$ cat src/rtl/des_sbox_pipe.sv
// des_sbox_pipe: pipelined DES substitution stage.
//   Applies S-boxes 1..8 to LANES independent 48-bit words per beat. The
//   lookup is combinational on in_data and captured into stage 0. Later
//   stages only move data, and out_* come from the last stage register.
//   Uses a valid/ready handshake with per-stage bubble collapse, a sideband
//   tag, a synchronous flush and registered occupancy.
// Ports:
//   clk, rst_n         rising-edge clock, async active-low reset
//   flush              clears every stage valid (data regs keep value)
//   in_valid/in_ready  input handshake; in_ready is combinational from out_ready
//   in_data [0:48L-1]  lane l at bits [48l : 48l+47], MSB-first
//   in_tag             sideband tag, returned unchanged with the beat
//   out_valid/out_ready output handshake
//   out_data [0:32L-1] lane l at bits [32l : 32l+31]
//   out_tag            tag of the presented beat
//   occupancy          popcount of stage valids (registered)

// Generic S-box ROM. idx is the raw 6-bit slice [0:5]: row = {b0,b5},
// col = b1..b4. T holds the 64 entries row-major, entry 0 in the top nibble.
module des_sbox_rom #(
  parameter logic [0:255] T = '0
) (
  input  logic [0:5] idx,
  output logic [0:3] val
);
  logic [5:0] ent;
  assign ent = {idx[0], idx[5], idx[1:4]};
  assign val = T[{ent, 2'b00} +: 4];
endmodule

module Sbox1 (input logic [0:5] idx, output logic [0:3] val);
  des_sbox_rom #(.T(256'hE4D12FB83A6C5907_0F74E2D1A6CB9538_41E8D62BFC973A50_FC8249175B3EA06D))
    u_rom (.idx(idx), .val(val));
endmodule

module Sbox2 (input logic [0:5] idx, output logic [0:3] val);
  des_sbox_rom #(.T(256'hF18E6B34972DC05A_3D47F28EC01A69B5_0E7BA4D158C6932F_D8A13F42B67C05E9))
    u_rom (.idx(idx), .val(val));
endmodule

module Sbox3 (input logic [0:5] idx, output logic [0:3] val);
  des_sbox_rom #(.T(256'hA09E63F51DC7B428_D709346A285ECBF1_D6498F30B12C5AE7_1AD069874FE3B52C))
    u_rom (.idx(idx), .val(val));
endmodule

module Sbox4 (input logic [0:5] idx, output logic [0:3] val);
  des_sbox_rom #(.T(256'h7DE3069A1285BC4F_D8B56F03472C1AE9_A690CB7DF13E5284_3F06A1D8945BC72E))
    u_rom (.idx(idx), .val(val));
endmodule

module Sbox5 (input logic [0:5] idx, output logic [0:3] val);
  des_sbox_rom #(.T(256'h2C417AB6853FD0E9_EB2C47D150FA3986_421BAD78F9C5630E_B8C71E2D6F09A453))
    u_rom (.idx(idx), .val(val));
endmodule

module Sbox6 (input logic [0:5] idx, output logic [0:3] val);
  des_sbox_rom #(.T(256'hC1AF92680D34E75B_AF427C9561DE0B38_9EF528C3704A1DB6_432C95FABE17608D))
    u_rom (.idx(idx), .val(val));
endmodule

module Sbox7 (input logic [0:5] idx, output logic [0:3] val);
  des_sbox_rom #(.T(256'h4B2EF08D3C975A61_D0B7491AE35C2F86_14BDC37EAF680592_6BD814A7950FE23C))
    u_rom (.idx(idx), .val(val));
endmodule

module Sbox8 (input logic [0:5] idx, output logic [0:3] val);
  des_sbox_rom #(.T(256'hD2846FB1A93E50C7_1FD8A374C56B0E92_7B419CE206ADF358_21E74A8DFC90356B))
    u_rom (.idx(idx), .val(val));
endmodule

// One 48-bit lane: slice k-1 feeds S-box k, result nibble k-1.
module des_sbox_lane (
  input  logic [0:47] din,
  output logic [0:31] dout
);
  Sbox1 u_s1 (.idx(din[0:5]),   .val(dout[0:3]));
  Sbox2 u_s2 (.idx(din[6:11]),  .val(dout[4:7]));
  Sbox3 u_s3 (.idx(din[12:17]), .val(dout[8:11]));
  Sbox4 u_s4 (.idx(din[18:23]), .val(dout[12:15]));
  Sbox5 u_s5 (.idx(din[24:29]), .val(dout[16:19]));
  Sbox6 u_s6 (.idx(din[30:35]), .val(dout[20:23]));
  Sbox7 u_s7 (.idx(din[36:41]), .val(dout[24:27]));
  Sbox8 u_s8 (.idx(din[42:47]), .val(dout[28:31]));
endmodule

module des_sbox_pipe #(
  parameter int LANES  = 1,
  parameter int STAGES = 2,
  parameter int TAG_W  = 4,
  localparam int OCC_W = $clog2(STAGES+1)
) (
  input  logic                   clk,
  input  logic                   rst_n,
  input  logic                   flush,
  input  logic                   in_valid,
  output logic                   in_ready,
  input  logic [0:48*LANES-1]    in_data,
  input  logic [TAG_W-1:0]       in_tag,
  output logic                   out_valid,
  input  logic                   out_ready,
  output logic [0:32*LANES-1]    out_data,
  output logic [TAG_W-1:0]       out_tag,
  output logic [OCC_W-1:0]       occupancy
);
  logic [0:32*LANES-1]                 sub;
  logic [STAGES-1:0]                   vld_pipe, vld_nxt, adv;
  logic [STAGES-1:0][0:32*LANES-1]     dat_q;
  logic [STAGES-1:0][TAG_W-1:0]        tag_q;
  logic [OCC_W-1:0]                    occ_nxt;

  for (genvar l = 0; l < LANES; l++) begin : g_lane
    des_sbox_lane u_lane (.din(in_data[48*l +: 48]), .dout(sub[32*l +: 32]));
  end

  // Stage s may advance when the output drains or any stage at or above s
  // holds a bubble. Written flat per stage so there is no comb self-loop.
  for (genvar s = 0; s < STAGES; s++) begin : g_adv
    assign adv[s] = out_ready | ~(&vld_pipe[STAGES-1:s]);
  end

  assign in_ready  = adv[0];
  assign out_valid = vld_pipe[STAGES-1];
  assign out_data  = dat_q[STAGES-1];
  assign out_tag   = tag_q[STAGES-1];

  always_comb begin
    vld_nxt = vld_pipe;
    if (flush) begin
      vld_nxt = '0;
    end else begin
      if (adv[0]) vld_nxt[0] = in_valid;
      for (int s = 1; s < STAGES; s++)
        if (adv[s]) vld_nxt[s] = vld_pipe[s-1];
    end
  end

  always_comb begin
    occ_nxt = '0;
    for (int s = 0; s < STAGES; s++)
      occ_nxt = occ_nxt + OCC_W'(vld_nxt[s]);
  end

  always_ff @(posedge clk or negedge rst_n) begin
    if (!rst_n) begin
      vld_pipe  <= '0;
      dat_q     <= '0;
      tag_q     <= '0;
      occupancy <= '0;
    end else begin
      vld_pipe  <= vld_nxt;
      occupancy <= occ_nxt;
      // Flush only drops valids; payload registers are left as they were.
      if (!flush) begin
        // Stage 0 only captures real beats so idle don't-care inputs never land.
        if (adv[0] && in_valid) begin
          dat_q[0] <= sub;
          tag_q[0] <= in_tag;
        end
        for (int s = 1; s < STAGES; s++)
          if (adv[s]) begin
            dat_q[s] <= dat_q[s-1];
            tag_q[s] <= tag_q[s-1];
          end
      end
    end
  end
endmodule

$ cat config.mk
export PLATFORM = ihp-sg13g2
export DESIGN_NAME = des_sbox_pipe
export DESIGN_NICKNAME = d
export VERILOG_FILES = /design/src/rtl/des_sbox_pipe.sv
export SDC_FILE = /design/constraint.sdc
export NUM_CORES = 1
export LEC_CHECK = 0
export ABC_AREA = 0
export BUFFER_PORTS_ARGS = -buffer_cell sg13g2_buf_2
export CAP_MARGIN = 10
export CORE_UTILIZATION = 40
export DETAILED_ROUTE_END_ITERATION = 10
export PLACE_DENSITY = 0.68
export SYNTH_ARGS = -nofsm -noshare
export SYNTH_HDL_FRONTEND = slang
export SYNTH_SLANG_ARGS = --single-unit
$ cat constraint.sdc
create_clock -name clk -period 1.2 [get_ports clk]
set_clock_uncertainty 0.05 [all_clocks]
set_input_delay 0.18 -clock clk [delete_from_list [all_inputs] [get_ports clk]]
set_output_delay 0.18 -clock clk [all_outputs]
set_load 0.01 [all_outputs]
=== Yosys cells after proc, flatten, opt, wreduce, memory -nomap -nowiden ===
Index checks and enable logic that the tools add are counted.

* Register bits: 76
* Bits of input ports: 57
* Output and inout bits: 40
* Word-level logic and storage cells: 35

* Add/subtract/negate cells: 1
* Shifts and indexed selects: 8
* Muxes and demuxes: 3
* Bitwise operators: 13
* Reduce and logical (&&, ||, !) cells: 4

{| class="wikitable"
|+ Operators by type and width
! kind !! number
|-
| 256-bit by 9-bit indexed part select with 257-bit output, first input constant || 8
|-
| 8-bit NOT with 9-bit output || 8
|-
| 2-bit AND reduction || 3
|-
| 1-bit NOT || 3
|-
| 1-bit by 1-bit adder with 2-bit output || 1
|-
| 1-bit 2-to-1 mux || 2
|-
| 2-bit 2-to-1 mux || 1
|-
| 1-bit bitwise OR || 2
|-
| 1-bit logical AND || 1
|}

=== Logic depth before layout (Yosys ltp) ===
Gate-level depths: netlist (run 1).

* Depth in word-level cells: 6
* Depth in mapped cells: 8
* Mapped depth without buffers: 6

=== Modules after synthesis ===
From an unflattened synthesis (run 1), not the netlist that was laid out.

* Cells, all modules: 1,076
* Area, all modules: 14,999.9 um^2

{| class="wikitable"
|+ Modules (own cells, without submodules)
! module !! times used !! cells an instance !! area each (um^2) !! sequential area each (um^2)
|-
| des_sbox_pipe || 1 || 204 || 5,660.9 || 3,723.1
|-
| des_sbox_rom (g_lane[0].u_lane.u_s4.u_rom) || 1 || 120 || 1,371.5 || 0.0
|-
| des_sbox_rom (g_lane[0].u_lane.u_s1.u_rom) || 1 || 110 || 1,221.0 || 0.0
|-
| des_sbox_rom (g_lane[0].u_lane.u_s3.u_rom) || 1 || 115 || 1,219.1 || 0.0
|-
| des_sbox_rom (g_lane[0].u_lane.u_s7.u_rom) || 1 || 112 || 1,126.6 || 0.0
|-
| des_sbox_rom (g_lane[0].u_lane.u_s6.u_rom) || 1 || 101 || 1,114.0 || 0.0
|-
| des_sbox_rom (g_lane[0].u_lane.u_s2.u_rom) || 1 || 106 || 1,110.1 || 0.0
|-
| des_sbox_rom (g_lane[0].u_lane.u_s8.u_rom) || 1 || 103 || 1,091.9 || 0.0
|-
| des_sbox_rom (g_lane[0].u_lane.u_s5.u_rom) || 1 || 105 || 1,084.7 || 0.0
|}

=== Least setup slack after synthesis (run 1) ===
Ideal clock, no wire load.

* Path kind: input-to-reg
* Start point: input in_data[41] (netlist bit)
* End point: register dat_q[6] (netlist bit)
* Library setup time: 0.117 ns
* Arrival: 0.885 ns
* Data required time: 1.033 ns
* Setup slack: 0.148 ns
* Stages on the path: 5
* Buffers on the path: 2
* Cells stage by stage: buf_2 -> buf_2 -> mux4_1 -> a221oi_1 -> a21o_1

* Word-level cells in the longest chain between the ends: 2

{| class="wikitable"
|+ RTL lines
! element !! line !! source
|-
| from (decl) || 97 || <nowiki>input logic [0:48*LANES-1] in_data,</nowiki>
|-
| 8-bit NOT with 9-bit output (not written as such) || 28 || <nowiki>assign val = T[{ent, 2'b00} +: 4];</nowiki>
|-
| 256-bit by 9-bit indexed part select with 257-bit output || 28 ||
|-
| to (signal, indexed assignment) || 161 || <nowiki>dat_q[s] <= dat_q[s-1];</nowiki>
|-
| to (decl) || 107 || <nowiki>logic [STAGES-1:0][0:32*LANES-1] dat_q;</nowiki>
|}

Every way passes these cells.
A chain may end at the register's enable or synchronous reset.

=== Worst setup path in the final report (run 1) ===
* Start point: register vld_pipe[1]
* End point: register dat_q[8] (netlist bit)

* Word-level cells in the longest chain between the ends: 5

{| class="wikitable"
|+ RTL lines
! element !! line !! source
|-
| from (decl) || 106 || <nowiki>logic [STAGES-1:0] vld_pipe, vld_nxt, adv;</nowiki>
|-
| from (signal assigned) || 150 || <nowiki>vld_pipe <= vld_nxt;</nowiki>
|-
| 2-bit AND reduction || 118 || <nowiki>assign adv[s] = out_ready | ~(&vld_pipe[STAGES-1:s]);</nowiki>
|-
| 1-bit NOT || 118 ||
|-
| 1-bit bitwise OR || 118 ||
|-
| 1-bit logical AND || 155 || <nowiki>if (adv[0] && in_valid) begin</nowiki>
|-
| 2-bit AND reduction (no line) || -- ||
|}

Every way passes these cells.

==> results of run 1 <==
per-layer routing:
layer | global-route usage [%] | routed length (um) | vias up
Metal1 | - | - | 4266
Metal2 | 19.9 | 16400 | 3745
Metal3 | 12.3 | 13300 | 190
Metal4 | 0.0518 | 789 | 0
Metal5 | 0 | 0 | -
cells by family after synthesis:
kind of cell,share of synthesized area (%)
multiplexers,8.18
flip-flops,25.8
XOR/XNOR,2.82
buffers and inverters,14.9
AO/OA/AOI/OAI,22.3
AND/OR/NAND/NOR,26.0
area by class of cell:
cell class | count | area [sq um]
Sequential cell | 76 | 3720
Inverter | 41 | 234
Clock inverter | 4 | 21.8
Fill cell | 2180 | 18800
Clock buffer | 17 | 749
Timing Repair Buffer | 323 | 3030
Multi-Input combinational cell | 830 | 8560
layout by cell type, fill, tap and decap left out, types with 12 or more instances in the layout:
master    netlist  layout
buf_1          42     164
xor2_1         12      12
a21oi_1        82      82
xnor2_1        16      16
buf_2          56     128
a221oi_1       41      41
nand3_1        48      48
buf_8          21      26
nor2b_1        33      33
or2_1          15      15
inv_1          35      39
dfrbpq_1       76      76
nand2_1        79      79
buf_16          2      16
nor2_1         92      92
a21o_1         26      26
o21ai_1       120     120
mux2_1         63      63
and2_1         20      20
a22oi_1        41      41
nor2b_2        12      12
nand2b_1       40      40
nor3_1         43      43
state kept, by name, summed over array words and instances, names as in the netlist:
signal and count:
out_tag 4, out_data 32, tag_q 4, dat_q 32
occupancy 2, vld_pipe 2
synthesized netlist by cell type (16+ instances only):
cell,instances,area share [%]
buf_8,21,3.4
nor3_1,43,2.7
xnor2_1,16,1.6
and2_1,20,1.3
a21o_1,26,2.3
dfrbpq_1,76,26
buf_1,42,2.1
buf_2,56,3.5
nor2b_1,33,2.1
nor2_1,92,4.6
a221oi_1,41,4.1
nand2_1,79,4.0
a21oi_1,82,5.2
a22oi_1,41,3.1
inv_1,35,1.3
nand2b_1,40,2.5
buf_4,36,3.6
nand3_1,48,3.0
mux2_1,63,7.9
o21ai_1,120,7.5
power by group:
group	internal, mW	total (mW)	switching, mW
logic	0.977	1.99	1.02
clock network	2.00	2.88	0.875
registers	4.02	4.20	0.182
repair_timing:
action | CTS | global route
endpoints found under the hold margin | 1 | 0
endpoints found under the setup margin | 0 | 0
hold buffers | 1 | 0
worst max-delay path by stage:
stage | cells after the start | slack, ns | startpoint | end
4_1_cts | 6 | 0.07 | vld_pipe[1]$_DFF_PN0_ | dat_q[8]$_DFFE_PN0P_
3_3_place_gp | 8 | 0.01 | in_data[38] | dat_q[5]$_DFFE_PN0P_
2_1_floorplan | 5 | 0.15 | in_data[41] | dat_q[6]$_DFFE_PN0P_
5_1_grt | 6 | 0.003 | vld_pipe[0]$_DFF_PN0_ | dat_q[8]$_DFFE_PN0P_
3_5_place_dp | 8 | -0.007 | in_valid | dat_q[22]$_DFFE_PN0P_
6_report | 6 | 0.11 | vld_pipe[1]$_DFF_PN0_ | dat_q[8]$_DFFE_PN0P_
through the flow:
step / setup slack (ns) / hold slack (ns) / power [mW] / instance area [sq um]
2_1_floorplan: 0.148 / 0.186 / 5.63 / 14400
3_3_place_gp: 0.0124 / 0.223 / 6.19 / 15500
3_5_place_dp: -0.00726 / 0.228 / 6.22 / 15500
4_1_cts: 0.0667 / 0.0216 / 9.14 / 16300
5_1_grt: 0.00265 / 0.00507 / 9.48 / 16300
6_report: 0.113 / 0.0334 / 9.07 / 16300
==> flow_summary.json, run 1 <==
{
  "ys_ff_latch": 76,
  "clock_latency_ns": 0.29,
  "clk_pin_slew_ns": 0.03,
  "die_h_um": 225,
  "status": "complete, but fails checks",
  "cts_root_buffer": "buf_8",
  "worstPathRequired_ns": 1.32,
  "cts_buffer_depth": 2,
  "drc": 0,
  "cts_max_level": 4,
  "viasPerCell": 6.35,
  "antenna_found_initial": 0,
  "timing.hold.worst_path_depth": 2,
  "ys_warn_count": 1,
  "drt-initial-drc-count": 438,
  "grt_pass1_vias": 8191,
  "finalCriticalPeriod_ns": 1.09,
  "post-cts-setup-buffers": 0,
  "min_to": "tag_q[3]$_DFFE_PN0P_",
  "portBuffers": 96,
  "violations": "max-fanout violations",
  "cap_violations": 0,
  "clkSinkCount": 76,
  "synth_cell_types": 35,
  "grt_pass1_wl_um": 49500,
  "path_delay_family": "buffers and inverters",
  "syn_inst": 1104,
  "critPathBufInv": 2,
  "syn_nets": 1161,
  "drv_fanout": 1,
  "dieArea_sq_um": 50600,
  "setup_violations": 0,
  "num_vias": 8201,
  "finalHoldViolCount": 0,
  "synth_area_sq_um": 14400,
  "fin_util_pct": 46.5,
  "antenna_cells": 0,
  "die_x_um": 225,
  "r2r_end": "dat_q[8]$_DFFE_PN0P_",
  "core-area_sq_um": 35100,
  "ff2ff_path_depth": 6,
  "worstMarginPinSlew_ns": 0.226,
  "worstPathMaxFanout": 8,
  "hold_path.startpoint": "in_tag[3]",
  "start_util_pct": 41.1,
  "fmax_ghz": 0.920,
  "firstDrtPassIters": 4,
  "post_drt_wl_per_cell_um": 23.6,
  "drive_gt1_share_pct": 15.7,
  "powerDensity_nw_per_um2": 556,
  "grt_usage_pct": 7.88,
  "p_leak_nw": 1270,
  "critical_path_class": "flop to flop",
  "crit_chain": "nand3b_1, nand2_1, buf_4, buf_2, a21oi_1, a21o_1",
  "io-pin-count": 97,
  "grt-ovfl-total": 0,
  "rsz0062_at_grt": "false",
  "tns_ns": 0,
  "nets": 1346,
  "ant_nets": 0,
  "seq_area_frac_synth_pct": 25.8,
  "dp_hpwl_um": 24100,
  "hp-class": "input pin to flop",
  "cp_slowest_cell": "dfrbpq_1",
  "instances_no_fill": 1291,
  "slew_violations": 0,
  "fin_crit_sh_pct": 90.6,
  "slowest_delay_ns": 0.19,
  "cts_tree": "built",
  "rows": 49,
  "drt_wl_total_um": 30400,
  "peakVddDrop_mv": 14.0,
  "grt_max_degree": 17,
  "start_kind": "flop",
  "synthToLayoutAreaGrowth_pct": 13.0,
  "relSlewSlack_pct": 91.0,
  "worstSetupEndpointType": "flop",
  "place_inst": 1269,
  "reg2reg_from": "vld_pipe[1]$_DFF_PN0_",
  "r2r_slack_ns": 0.11,
  "gp_congestion": 0.491,
  "synth_ff_type": "dfrbpq_1",
  "syn_area_per_cell_sq_um": 13.1,
  "ctsResizeCount": 0,
  "crit_arrival_ns": 1.21,
  "taps": 0,
  "cts_buffers": 17
}
Note: power is estimated with default switching activity, not from simulation.
==> inputs of run 2 (changes only) <==
==> config.mk (replaced) <==
export PLATFORM = ihp-sg13g2
export DESIGN_NAME = des_sbox_pipe
export DESIGN_NICKNAME = d
export VERILOG_FILES = /design/src/rtl/des_sbox_pipe.sv
export SDC_FILE = /design/constraint.sdc
export NUM_CORES = 1
export LEC_CHECK = 0
export ABC_AREA = 1
export CAP_MARGIN = 10
export CORE_UTILIZATION = 40
export DETAILED_ROUTE_END_ITERATION = 10
export DONT_BUFFER_PORTS = 1
export PLACE_DENSITY = 0.65
export SYNTH_ARGS = -nofsm -noshare
export SYNTH_HDL_FRONTEND = slang
export SYNTH_SLANG_ARGS = --single-unit
==> flow_summary.json, run 2 <==
{
  "post_drt_wl_per_cell_um": 23.4,
  "metal3_length_um": 10900,
  "synth_area_sq_um": 12100,
  "drt-initial-drc-count": 301,
  "timing.hold.ws_ns": -0.0434,
  "drt_wl_total_um": 23600,
  "final_common_cell": "nand2_1",
  "io-pin-count": 97,
  "seq_area_frac_synth_pct": 30.7,
  "hp-class": "input pin to async pin",
  "drc": 0,
  "wl_metal2_um": 12000,
  "num_vias": 6142,
  "worstSetupEndpointType": "async pin",
  "grt_pass1_wl_um": 37800,
  "rsz0062_at_grt": "false",
  "p_total_mw": 8.21,
  "violations": "negative hold slack, max-fanout violations",
  "yosysMostFrequentCell": "nand2_1",
  "crit_arrival_ns": 1.20,
  "final_cell_mix": "nand2_1 (270), a21oi_1 (110), nor2_1 (104)",
  "dieArea_sq_um": 43700,
  "fin_crit_sh_pct": 94.8,
  "post-cts-setup-buffers": 0,
  "grt_pass1_vias": 6087,
  "grt-ovfl-total": 0,
  "fmax_ghz": 0.879,
  "synth_ff_type": "dfrbpq_1",
  "gp_congestion": 0.504,
  "synth_area_leaders": "dfrbpq_1 (31%), nand2_1 (16%), a21oi_1 (8.2%)",
  "clock_latency_ns": 0.30,
  "instances_no_fill": 1006,
  "r2r_slack_ns": 0.18,
  "fin_util_pct": 42.1,
  "core-area_sq_um": 29600,
  "start_util_pct": 41.0,
  "p_leak_nw": 1130,
  "powerDensity_nw_per_um2": 660,
  "nets": 1061,
  "cts_buffer_depth": 2,
  "synth.cells.most_frequent": "nand2_1 (271), a21oi_1 (110), nor2_1 (105)",
  "status": "complete, but fails checks",
  "syn_inst": 1022,
  "taps": 0,
  "synth_cell_types": 30,
  "antenna_cells": 0,
  "relSlewSlack_pct": 90.4,
  "start_kind": "input pin",
  "portBuffers": 0,
  "antenna_found_initial": 0,
  "dp_hpwl_um": 17800,
  "ys_ff_latch": 76,
  "syn_nets": 1079,
  "rows": 45,
  "setup_violations": 0,
  "wl_metal4_um": 638,
  "place_inst": 963,
  "firstDrtPassIters": 4,
  "finalHoldViolCount": 42,
  "layout_setup_ws_ns": 0.0619,
  "synth_top_area_share_pct": 30.7,
  "drive_gt1_share_pct": 9.94,
  "viasPerCell": 6.11,
  "finalCriticalPeriod_ns": 1.14,
  "die_x_um": 209,
  "cts_root_buffer": "buf_8",
  "ant_nets": 0,
  "n_fill_cell": 1888,
  "cts_max_level": 4,
  "syn_area_per_cell_sq_um": 11.9,
  "slew_violations": 0,
  "peakVddDrop_mv": 16.5,
  "grt_usage_pct": 7.15,
  "worstPathRequired_ns": 1.26,
  "dpl_cell_area_sq_um": 11300,
  "tns_ns": 0,
  "cts_tree": "built",
  "grt_max_degree": 50,
  "place_ws_ns": 0.145,
  "cap_violations": 0,
  "worstMarginPinSlew_ns": 0.240,
  "cts_buffers": 17,
  "synthToLayoutAreaGrowth_pct": 2.72,
  "critical_path_class": "input pin to async pin",
  "clk_pin_slew_ns": 0.03,
  "synth_top_cell_by_area": "dfrbpq_1",
  "ys_warn_count": 1,
  "worstPathMaxFanout": 45,
  "die_h_um": 209,
  "clkSinkCount": 76,
  "drv_fanout": 1,
  "fin_area_sq_um": 12500
}
run 2: repair_timing:
item                                    in CTS  in global routing
endpoints found under the setup margin       0                  5
hold endpoints to repair                    40                 10
gates resized for setup                      0                  3
hold buffers                                13                  5
run 2: worst paths after layout:
kind	cells after the start	endpoint	startpoint
setup / recovery	4	out_data[20]$_DFFE_PN0P_	rst_n
setup reg to reg	5	out_data[18]$_DFFE_PN0P_	vld_pipe[1]$_DFF_PN0_
min in group clk	3	dat_q[0]$_DFFE_PN0P_	in_data[47]
hold reg to reg	2	out_tag[0]$_DFFE_PN0P_	tag_q[0]$_DFFE_PN0P_
hold / removal	0	dat_q[30]$_DFFE_PN0P_	rst_n
max in group clk	9	dat_q[16]$_DFFE_PN0P_	flush
run 2: report_power, final:
part / internal [mW] / switching [mW]
combinational: 0.512 / 0.609
sequential: 3.98 / 0.252
clock: 2.00 / 0.855
total: 6.50 / 1.72
run 2: area by class of cell:
class	instances	area, sq um	area share, %
clock buffer	17	749	6.02
clock inverter	4	21.8	0.175
inverter	87	562	4.52
multi-input combinational	764	6710	53.9
sequential	76	3720	29.9
timing repair buffer	58	688	5.52
run 2: worst max-delay path, cell delays in order:
cell           delay [ns]
dlygate4sd3_1        0.35
buf_1                0.15
buf_1                0.25
buf_1                0.26
run 2: cell families after synthesis:
family / after synthesis / share of synthesized area [%]
and+or+nand+nor: 539 / 35.5
xor gates and xnor gates: 13 / 1.56
DFF: 76 / 30.7
muxes: 28 / 4.19
buffers and inverters: 182 / 14.0
AOI/OAI and AO/OA: 184 / 14.0
run 2: layer usage:
metal	up-vias	part of all wire [%]	global-route usage (%)
Metal1	3274	-	-
Metal5	-	0	0
Metal2	2744	51	17.1
Metal3	124	46	11.9
Metal4	0	2.7	0.140
